<file path="src/rtl/dcache_port_arbiter_pkg.sv">
// ---------------------------------------------------------------------------
// dcache_port_arbiter_pkg
// Shared GPU memory definitions for the data-cache BRAM port arbiter.
//   - lane geometry of a data-cache row (8 lanes x 32 bits)
//   - full-row write mask used by host file-I/O writes
//   - arbiter FSM state encoding and enum
//   - lane_we(): converts a write flag plus lane mask into BRAM lane enables
// ---------------------------------------------------------------------------
package dcache_port_arbiter_pkg;

   localparam int LANES  = 8;
   localparam int LANE_W = 32;
   localparam int LINE_W = LANES * LANE_W;

   localparam logic [LANES-1:0] FIO_FULL_MASK = 8'hFF;

   // Encodings kept as plain constants so legacy code can compare raw bits.
   localparam logic [1:0] ST_SHARED_ENC = 2'd0;
   localparam logic [1:0] ST_DRAIN_ENC  = 2'd1;
   localparam logic [1:0] ST_LOCKED_ENC = 2'd2;

   typedef enum logic [1:0] {
      ST_SHARED = ST_SHARED_ENC,
      ST_DRAIN  = ST_DRAIN_ENC,
      ST_LOCKED = ST_LOCKED_ENC
   } arb_state_e;

   // Reads never touch the array: a read yields an all-zero lane enable.
   function automatic logic [LANES-1:0] lane_we(input logic            we,
                                                input logic [LANES-1:0] mask);
      return we ? mask : '0;
   endfunction

endpackage

</file>
<file path="src/rtl/dcache_port_arbiter_starve_counter.sv">
// ---------------------------------------------------------------------------
// starve_counter
// Counts consecutive cycles in which a file-I/O request was denied.
// Ports:
//   clk, reset   : clock, synchronous active-high reset
//   inc_i        : FIO was requesting and was denied this cycle
//   clr_i        : FIO was granted, idle, or arbiter not in SHARED
//   hit_o        : count has reached STARVE_MAX (force an FIO grant)
//   cnt_o        : current count (debug visibility)
// The count saturates at STARVE_MAX; clear wins over increment.
// ---------------------------------------------------------------------------
module starve_counter
#(
   parameter int STARVE_MAX = 4
) (
   input  logic       clk,
   input  logic       reset,
   input  logic       inc_i,
   input  logic       clr_i,
   output logic       hit_o,
   output logic [3:0] cnt_o
);

   localparam logic [3:0] MAX_C = 4'(STARVE_MAX);

   logic [3:0] cnt_q;
   logic [3:0] cnt_d;

   always_comb begin
      cnt_d = cnt_q;
      if (clr_i) begin
         cnt_d = '0;
      end else if (inc_i && (cnt_q != MAX_C)) begin
         cnt_d = cnt_q + 4'd1;
      end
   end

   always_ff @(posedge clk) begin
      if (reset) begin
         cnt_q <= '0;
      end else begin
         cnt_q <= cnt_d;
      end
   end

   assign hit_o = (cnt_q == MAX_C);
   assign cnt_o = cnt_q;

endmodule

</file>
<file path="src/rtl/dcache_port_arbiter.sv">
// ---------------------------------------------------------------------------
// dcache_port_arbiter
// Arbitrates one external data-cache BRAM port between the memory pipeline
// (pipe_*) and the host file-I/O path (fio_*).
// Ports:
//   clk, reset                       : clock, synchronous active-high reset
//   pipe_req/we/addr/wmask/wdata     : pipeline request (lane-masked writes)
//   pipe_ready, pipe_rvalid          : pipeline accept / read data valid
//   fio_req/we/addr/wdata            : host request (full-row writes)
//   fio_lock                         : host asks to own the port exclusively
//   fio_gnt, fio_rvalid, fio_locked  : host accept / read valid / owns port
//   bram_addr/we/wdata, bram_rdata   : shared BRAM port, 1-cycle read latency
//   rdata                            : bram_rdata, qualified by an rvalid
//   dbg_state, dbg_starve_cnt        : FSM state and starve count for debug
//
// Handshake: a request is taken in the cycle its ready/gnt is high; that
// cycle drives the BRAM. A granted read returns exactly one cycle later with
// the owner's rvalid high for that single cycle. At most one grant and at
// most one rvalid are ever high in a cycle.
//
// Policy: the pipeline wins in SHARED unless FIO has been denied STARVE_MAX
// cycles in a row. The cycle in which fio_lock is first seen in SHARED is
// the DRAIN cycle: nothing is granted, any pipe read from the previous cycle
// returns, and the next cycle is LOCKED. LOCKED serves only FIO and exits to
// SHARED the cycle after fio_lock drops.
// ---------------------------------------------------------------------------
module dcache_port_arbiter
   import dcache_port_arbiter_pkg::*;
#(
   parameter int ADDR_W     = 9,
   parameter int STARVE_MAX = 4
) (
   input  logic              clk,
   input  logic              reset,
   input  logic              pipe_req,
   input  logic              pipe_we,
   input  logic [ADDR_W-1:0] pipe_addr,
   input  logic [LANES-1:0]  pipe_wmask,
   input  logic [LINE_W-1:0] pipe_wdata,
   output logic              pipe_ready,
   output logic              pipe_rvalid,
   input  logic              fio_req,
   input  logic              fio_we,
   input  logic [ADDR_W-1:0] fio_addr,
   input  logic [LINE_W-1:0] fio_wdata,
   input  logic              fio_lock,
   output logic              fio_gnt,
   output logic              fio_rvalid,
   output logic              fio_locked,
   output logic [ADDR_W-1:0] bram_addr,
   output logic [LANES-1:0]  bram_we,
   output logic [LINE_W-1:0] bram_wdata,
   input  logic [LINE_W-1:0] bram_rdata,
   output logic [LINE_W-1:0] rdata,
   output logic [1:0]        dbg_state,
   output logic [3:0]        dbg_starve_cnt
);

   arb_state_e state_q;
   arb_state_e state_d;
   arb_state_e state_eff;

   logic       pipe_gnt;
   logic       fio_gnt_c;
   logic       locked_c;
   logic       starve_inc;
   logic       starve_hit;
   logic [3:0] starve_cnt;

   logic       rd_valid_q;
   logic       rd_valid_d;
   logic       rd_owner_q;   // 1 = FIO owns the read in flight
   logic       rd_owner_d;

   // Only SHARED and LOCKED are ever registered; DRAIN is the SHARED cycle
   // in which fio_lock is high, so pipe_ready drops the moment lock appears.
   always_comb begin
      state_eff = state_q;
      if (reset) begin
         state_eff = ST_SHARED;
      end else if ((state_q == ST_SHARED) && fio_lock) begin
         state_eff = ST_DRAIN;
      end
   end

   always_comb begin
      pipe_gnt  = 1'b0;
      fio_gnt_c = 1'b0;
      locked_c  = 1'b0;
      state_d   = state_q;
      if (!reset) begin
         unique case (state_eff)
            ST_SHARED: begin
               pipe_gnt  = pipe_req && !(fio_req && starve_hit);
               fio_gnt_c = fio_req && !pipe_gnt;
            end
            ST_DRAIN: begin
               state_d = ST_LOCKED;
            end
            ST_LOCKED: begin
               locked_c  = 1'b1;
               fio_gnt_c = fio_req;
               if (!fio_lock) begin
                  state_d = ST_SHARED;
               end
            end
            default: begin
               state_d = ST_SHARED;
            end
         endcase
      end
   end

   // Counter is cleared whenever it should not increment, which also holds
   // it at zero through DRAIN and LOCKED.
   assign starve_inc = (state_eff == ST_SHARED) && !reset && fio_req && !fio_gnt_c;

   starve_counter #(
      .STARVE_MAX (STARVE_MAX)
   ) u_starve_counter (
      .clk   (clk),
      .reset (reset),
      .inc_i (starve_inc),
      .clr_i (!starve_inc),
      .hit_o (starve_hit),
      .cnt_o (starve_cnt)
   );

   assign rd_valid_d = (pipe_gnt && !pipe_we) || (fio_gnt_c && !fio_we);
   assign rd_owner_d = fio_gnt_c;

   always_ff @(posedge clk) begin
      if (reset) begin
         state_q    <= ST_SHARED;
         rd_valid_q <= 1'b0;
         rd_owner_q <= 1'b0;
      end else begin
         state_q    <= state_d;
         rd_valid_q <= rd_valid_d;
         rd_owner_q <= rd_owner_d;
      end
   end

   assign pipe_ready = pipe_gnt;
   assign fio_gnt    = fio_gnt_c;
   assign fio_locked = locked_c;

   // Gated by reset so a read in flight when reset asserts never returns.
   assign pipe_rvalid = !reset && rd_valid_q && !rd_owner_q;
   assign fio_rvalid  = !reset && rd_valid_q &&  rd_owner_q;

   assign bram_addr  = fio_gnt_c ? fio_addr  : pipe_addr;
   assign bram_wdata = fio_gnt_c ? fio_wdata : pipe_wdata;

   always_comb begin
      bram_we = '0;
      if (pipe_gnt) begin
         bram_we = lane_we(pipe_we, pipe_wmask);
      end else if (fio_gnt_c) begin
         bram_we = lane_we(fio_we, FIO_FULL_MASK);
      end
   end

   assign rdata          = bram_rdata;
   assign dbg_state      = state_eff;
   assign dbg_starve_cnt = starve_cnt;

endmodule
</file>
<file path="config.mk">
export PLATFORM = ihp-sg13g2
export DESIGN_NAME = dcache_port_arbiter
export DESIGN_NICKNAME = d
export VERILOG_FILES = /design/src/rtl/dcache_port_arbiter_pkg.sv /design/src/rtl/dcache_port_arbiter_starve_counter.sv /design/src/rtl/dcache_port_arbiter.sv
export SDC_FILE = /design/constraint.sdc
export NUM_CORES = 1
export LEC_CHECK = 0
export ABC_CLOCK_PERIOD_IN_PS = 1300
export BUFFER_PORTS_ARGS = -buffer_cell sg13g2_buf_2
export CORE_AREA = 20 20 441 444
export CTS_CLUSTER_SIZE = 8
export DETAILED_ROUTE_END_ITERATION = 16
export DIE_AREA = 0 0 461 464
export PLACE_DENSITY = 0.3
export SLEW_MARGIN = 20
export SYNTH_ARGS = -nofsm -noshare
export SYNTH_HDL_FRONTEND = slang
export SYNTH_SLANG_ARGS = --single-unit
</file>
<file path="constraint.sdc">
create_clock -name clk -period 1.3 [get_ports clk]
set_input_delay 0.195 -clock clk [delete_from_list [all_inputs] [get_ports clk]]
set_output_delay 0.195 -clock clk [all_outputs]
set_load 0.02 [all_outputs]
</file>
==> run_results.csv, run 1 <==
group,metric,value,unit
timing,slew-limit-headroom,91.3,%
power,peakVddDrop,4.08,mV
route,post_drt_wl_per_cell,105,µm
cells_and_area,final_common_cell,"buf_2",
power,p_switching,1290,µW
setup_path,critPathBufInv,5,
synthesis,synth_compound_gate_area_share,1.80,%
timing,setup_ws,-0.321,ns
global_route,grt_max_degree,9,
timing,timing.hold.ws,0.318,ns
cells_and_area,drive_above_1_share,88.1,%
setup_path,crit_top_cell,"buf_8",
route,first_pass_iters,4,
global_route,grt_use_total,7.52,%
synthesis,ys_seq_area_share,3.95,%
synthesis,synth.cell_area,8690,µm²
route,metal4WireLength,712,µm
cells_and_area,fin_nets,2050,
setup_path,slowest_stage,"or4_1",
setup_path,cp_top_family,"buffers and inverters",
power,pwr-share-seq,8.2,%
route,wl_metal3,75000,µm
route,ant_nets,0,
global_route,grt_pass1_vias,7917,
cells_and_area,syn2layout_area_growth,104,%
setup_path,cp-start-kind,"register",
synthesis,ys_ff_latch,7,
setup_path,crit_required,1.11,ns
timing,fmax,0.617,GHz
setup_path,critical_path.cell_chain,"nand2b_1 -> or4_1 -> a21oi_2 -> buf_8 -> buf_1 -> buf_8 -> buf_16 -> mux2_1 -> buf_8",
timing,finalCriticalPeriod,1.62,ns
timing,hold_viol_final,0,
synthesis,synth.avg_cell_area,14.3,µm²
clock_network,clock_latency,0.12,ns
clock_network,cts.sinks,7,
route,wirelength,131000,µm
power,p_comb_share,79.9,%
floorplan,tap-cell-count,0,
synthesis,yosys_warnings,1,
floorplan,dieHeight,464,µm
synthesis,netlist_instances,606,
synthesis,synthFlopType,"dfrbpq_1",
global_route,grt_pass1_wl,149000,µm
synthesis,synth.distinct_cells,25,
route,drc,0,
synthesis,synth-simple-area-share,2.38,%
clock_network,clk_path_buf_depth,2,
timing,post-route-period-util,125,%
route,vias_per_cell,5.50,
synthesis,muxShareOfSynthArea,55.3,%
floorplan,placementRows,111,
synthesis,synth_xor_xnor_area_share,0.501,%
hold_path,hold_path.class,"primary input to register",
power,cellPowerDensity,206,nW/µm²
floorplan,ios,1341,
timing,worst_slew_pin_slew,0.219,ns
clock_network,postCtsHoldBufs,0,
route,wl_metal2,52100,µm
floorplan,fp.dieW,461,µm
setup_path,crit_type,"register to output pin",
global_route,antenna_found_initial,38,
setup_path,setup.worst_path.end_class,"output pin",
power,power.total,3650,µW
clock_network,cts-buffers-inserted,3,
clock_network,cts_tree,"done",
flow_run,cap_violations,0,
power,clkPwrFrac,11.8,%
timing,clock_skew,0.000526,ns
run_status,violations,"negative setup slack",
power,p_leak,10.1,µW
power,sw_frac_of_total,35.5,%
timing,setup_viol,266,
route,via_count,6886,
run_status,outcome,"complete, but fails checks",
timing,rsz0062_at_grt,"true",
setup_path,cp.arrival,1.43,ns
placed_design,gp_congestion,0.673,
cells_and_area,layout_common_cells,"buf_2, mux2_2, buf_8",
placed_design,port-buffer-count,828,
setup_path,slowest_delay,0.22,ns
route,first_iter_violations,400,
floorplan,initial_utilization,4.93,%
clock_network,cts-root-buf,"buf_16",
timing,drv_fanout,0,
global_route,gr-total-overflow,0,
placed_design,place_area,14500,µm²
placed_design,dp_hpwl,126000,µm
timing,slew_viol_final,0,
clock_network,clk_pin_slew_worst_paths,0.02,ns
synthesis,synth_comb_area_leader,"multiplexers",
cells_and_area,design_area,17700,µm²
clock_network,htree_levels,1,
power,intPower,2350,µW
floorplan,coreArea,176000,µm²
setup_path,worstPathMaxFanout,8,
floorplan,die-area,214000,µm²
==> tightest hold or removal path, stage by stage <==
cell    delay [ns]
buf_2         0.05
inv_1         0.05
a21o_1        0.11
==> cells in the mapped netlist, types with 2 or more instances <==
library cell  number  area, µm²
a21o_1             9        114
nand3_1            2       18.1
nor2_1             5       36.3
buf_16            23       1040
xor2_1             2       29.0
a21oi_1            3       27.2
buf_8              7        165
nor3_1             3       27.2
buf_1            257       1870
mux2_1           265       4810
buf_2              2       18.1
and3_1             2       25.4
nand2b_1           3       27.2
inv_1              6       32.7
dfrbpq_1           7        343
==> repair_timing <==
| item | 4_1_cts | 5_1_grt |
|---|---|---|
| endpoints found under the setup margin | 275 | 275 |
| resized for setup | 100 | 185 |
| pin swaps | 2 | 3 |
| setup buffers | 4 | 14 |
==> metrics by stage <==
step	setup WS (ns)	std cells	setup TNS [ns]	util [%]
2_1_floorplan	-0.000136	612	-0.0272	-
5_1_grt	-0.462	1249	-108.69	10.0
4_1_cts	-0.408	1237	-91.93	8.87
3_3_place_gp	-0.359	1229	-74.74	8.25
3_5_place_dp	-0.352	1229	-73.55	8.25
6_report	-0.321	1251	-63.80	10.0
==> worst paths after layout <==
kind | cells after the start | from | endpoint | slack [ns]
setup / recovery | 9 | u_starve_counter.cnt_o[0]$_SDFFE_PP0P_ | bram_wdata[255] | -0.32
hold / removal | 3 | fio_we | rd_valid_q$_SDFF_PP0_ | 0.32
setup reg to reg | 8 | u_starve_counter.cnt_o[0]$_SDFFE_PP0P_ | rd_valid_q$_SDFF_PP0_ | 0.05
hold reg to reg | 3 | u_starve_counter.cnt_o[3]$_SDFFE_PP0P_ | u_starve_counter.cnt_o[3]$_SDFFE_PP0P_ | 0.43
==> power groups by stage <==
stage / Combinational [µW] / Clock, µW / Sequential [µW]
4_1_cts: 2590 / 428 / 299
3_3_place_gp: 2410 / 0 / 301
6_report: 2920 / 432 / 299
2_1_floorplan: 1500 / 0 / 302
5_1_grt: 3080 / 438 / 299
3_5_place_dp: 2400 / 0 / 301
==> cell type report <==
cell class	count	area [µm²]
inverter	6	32.7
clock buffer	3	136
fill	13466	159000
clock inverter	1	5.44
sequential	7	345
tie	7	50.8
timing repair buffer	921	11500
multi-input combinational	303	5580
antenna	3	16.3
==> layer usage <==
| metal | part of all wire, % | up-vias | GRT usage (%) |
|---|---|---|---|
| Metal1 | - | 3111 | - |
| Metal2 | 40 | 3455 | 13.0 |
| Metal3 | 57 | 190 | 15.9 |
| Metal4 | 0.54 | 130 | 0.120 |
| Metal5 | 2.4 | - | 0.535 |
==> flip-flops by register name (all words and copies together) (netlist names) <==
name,cells
rd_owner_q,1
rd_valid_q,1
state_q,1
u_starve_counter.cnt_o,4
==> cells by family (layout without fill, tap and decap cells) <==
kind of cell,count (synthesis),in the layout
mux,265,265
flops,7,7
xor+xnor,3,3
compound gates,13,13
simple gates,22,22
other cells,1,10
buf+inv,295,931
No activity file was read; power rests on OpenSTA's default activity.
==> inputs of run 2 (changes only) <==
--- a/config.mk
+++ b/config.mk
@@ -11,7 +11,9 @@
 export CTS_CLUSTER_SIZE = 8
 export DETAILED_ROUTE_END_ITERATION = 16
 export DIE_AREA = 0 0 461 464
+export MAX_ROUTING_LAYER = Metal4
 export PLACE_DENSITY = 0.3
+export SETUP_SLACK_MARGIN = 0.05
 export SLEW_MARGIN = 20
 export SYNTH_ARGS = -nofsm -noshare
 export SYNTH_HDL_FRONTEND = slang
==> constraint.sdc (replaced) <==
create_clock -name clk -period 1.3 [get_ports clk]
set_input_delay 0.13 -clock clk [delete_from_list [all_inputs] [get_ports clk]]
set_output_delay 0.13 -clock clk [all_outputs]
set_load 0.02 [all_outputs]
==> run 2 against run 1 <==
Against the previous run: the run still ends with negative setup slack unresolved; maximum frequency rose by 4.4%; die area unchanged; utilization fell by 0.092 points; sequential share of layout area about the same; via count up 0.41%; flip-flop and latch count stayed put; first-iteration DRC count fell by 45%; largest power group unchanged.
==> run_results.csv, run 2 (same netlist as run 1, synthesis figures left out) <==
group,metric,value,unit
run_status,outcome,"complete, but fails checks",
run_status,violations,"negative setup slack",
hold_path,holdPathEnd,"rd_valid_q$_SDFF_PP0_",
placed_design,gp_congestion,0.836,
cells_and_area,fin_nets,2067,
route,ant_nets,0,
power,power.total,3540,µW
setup_path,worstPathMaxFanout,8,
power,peakVddDrop,6.31,mV
timing,finalCriticalPeriod,1.55,ns
cells_and_area,nFillCells,13495,
global_route,antenna_found_initial,60,
setup_path,critical_path.cell_chain,"nand2b_1 -> or4_1 -> a21oi_2 -> buf_8 -> buf_1 -> buf_8 -> buf_16 -> buf_16 -> mux2_1 -> buf_8",
timing,hold_viol_final,0,
setup_path,startpoint,"u_starve_counter.cnt_o[0]$_SDFFE_PP0P_",
setup_path,cp-start-kind,"register",
timing,post-route-period-util,119,%
floorplan,dieHeight,464,µm
floorplan,coreArea,176000,µm²
floorplan,initial_utilization,4.93,%
power,cellPowerDensity,202,nW/µm²
global_route,gr-total-overflow,0,
cells_and_area,largest_reg_flops,4,
cells_and_area,layout_common_cells,"buf_2, mux2_1, buf_8",
route,first_pass_iters,4,
floorplan,fp.dieW,461,µm
global_route,grt_max_degree,9,
global_route,grt_pass1_wl,155000,µm
cells_and_area,final_common_cell,"buf_2",
setup_path,slowest_delay,0.22,ns
floorplan,ios,1341,
clock_network,cts.sinks,7,
clock_network,clk_path_buf_depth,2,
route,post_drt_wl_per_cell,102,µm
setup_path,crit_required,1.17,ns
timing,slew-limit-headroom,92.3,%
route,drc,0,
placed_design,dp_hpwl,130000,µm
route,via_count,6914,
power,p_leak,10.1,µW
flow_run,cap_violations,0,
setup_path,r2r_cells,6,
timing,setup_viol,266,
floorplan,tap-cell-count,0,
route,wl_metal2,52300,µm
setup_path,cp.arrival,1.42,ns
floorplan,die-area,214000,µm²
route,wl_metal3,82800,µm
timing,setup_ws,-0.253,ns
setup_path,slowest_stage,"or4_1",
cells_and_area,syn2layout_area_growth,102,%
clock_network,cts-buffers-inserted,3,
setup_path,r2r_start,"state_q[1]$_SDFFE_PP0P_",
route,vias_per_cell,5.22,
global_route,grt_use_total,10.8,%
hold_path,hold_path.class,"primary input to register",
hold_path,hp-start,"fio_we",
clock_network,cts-root-buf,"buf_16",
route,metal4WireLength,554,µm
timing,drv_fanout,0,
timing,clock_skew,0.0000978,ns
timing,slew_viol_final,0,
setup_path,setup.worst_path.end_class,"output pin",
placed_design,port-buffer-count,828,
floorplan,placementRows,111,
clock_network,cts_tree,"done",
setup_path,reg2reg_to,"u_starve_counter.cnt_o[1]$_SDFFE_PP0P_",
timing,fmax,0.644,GHz
cells_and_area,drive_above_1_share,73.4,%
placed_design,pre_cts_slack,-0.199,ns
timing,worst_slew_pin_slew,0.193,ns
route,first_iter_violations,222,
setup_path,crit_top_cell,"buf_8",
hold_path,whs_path_depth,3,
setup_path,rrSetupSlack,0.24,ns
route,wirelength,136000,µm
clock_network,clock_latency,0.12,ns
global_route,grt_pass1_vias,8007,
timing,rsz0062_at_grt,"true",
clock_network,clk_pin_slew_worst_paths,0.02,ns
setup_path,crit_type,"register to output pin",
clock_network,htree_levels,1,
## run 2: changes by cell type in the layout (fill, tap and decap cells not counted), sizes merged
cell       before  now
antennanp       3   60
buf           924  941
## run 2: where the power goes
group          internal (µW)  switching, µW
Combinational           1580           1230
Clock                    337           87.5
Sequential               298           1.22
## run 2: per-layer routing
layer   vias to the layer above  part of all wire, %  track usage [%]
Metal1                     3204                    -                -
Metal2                     3652                   39             13.1
Metal5                        -                    0                -
Metal4                        0                 0.41           0.0582
Metal3                       58                   61             17.4
## run 2: area by class of cell
class                           count  area, µm²  area share [%]
Sequential cell                     7        345            1.97
Timing Repair Buffer              938      11400            64.9
Clock inverter                      1       5.44          0.0310
Tie cell                            7       50.8           0.290
Antenna cell                       60        327            1.86
Clock buffer                        3        136           0.776
Inverter                            6       32.7           0.186
Multi-Input combinational cell    303       5250            29.9
## run 2: timing repair
item | CTS | global route
hold buffers | 0 | 0
pin swaps | 1 | 3
setup buffers | 2 | 20
gates resized for setup | 94 | 149
endpoints found under the setup margin | 274 | 274
## run 2: worst max-delay path: cells and delay by family (launching register included)
family | cells | cell delay (ns)
buffers and inverters | 6 | 0.52
AND/OR/NAND/NOR | 2 | 0.31
flip-flops | 1 | 0.18
multiplexers | 1 | 0.17
AO/OA/AOI/OAI | 1 | 0.11
## run 2: through the flow
stage          setup TNS (ns)  hold slack (ns)  utilization [%]  instance area [µm²]  instances
4_1_cts                -60.48            0.240             8.81                15500       1246
5_1_grt                -79.84            0.260             9.94                17500       1323
3_5_place_dp           -29.48            0.260             8.25                14600       1240
2_1_floorplan               0            0.239                -                 8730        612
3_3_place_gp           -30.40            0.260             8.25                14600       1240
6_report               -47.27            0.248             9.94                17500       1325
## run 2: worst max path at each step
| stage | endpoint | cells after the start |
|---|---|---|
| final | bram_wdata[125] | 10 |
| after global routing | bram_wdata[208] | 9 |
| after CTS | bram_wdata[131] | 9 |
| after detailed placement | bram_wdata[125] | 9 |
| after global placement | bram_wdata[93] | 8 |
| after floorplan | bram_wdata[100] | 7 |
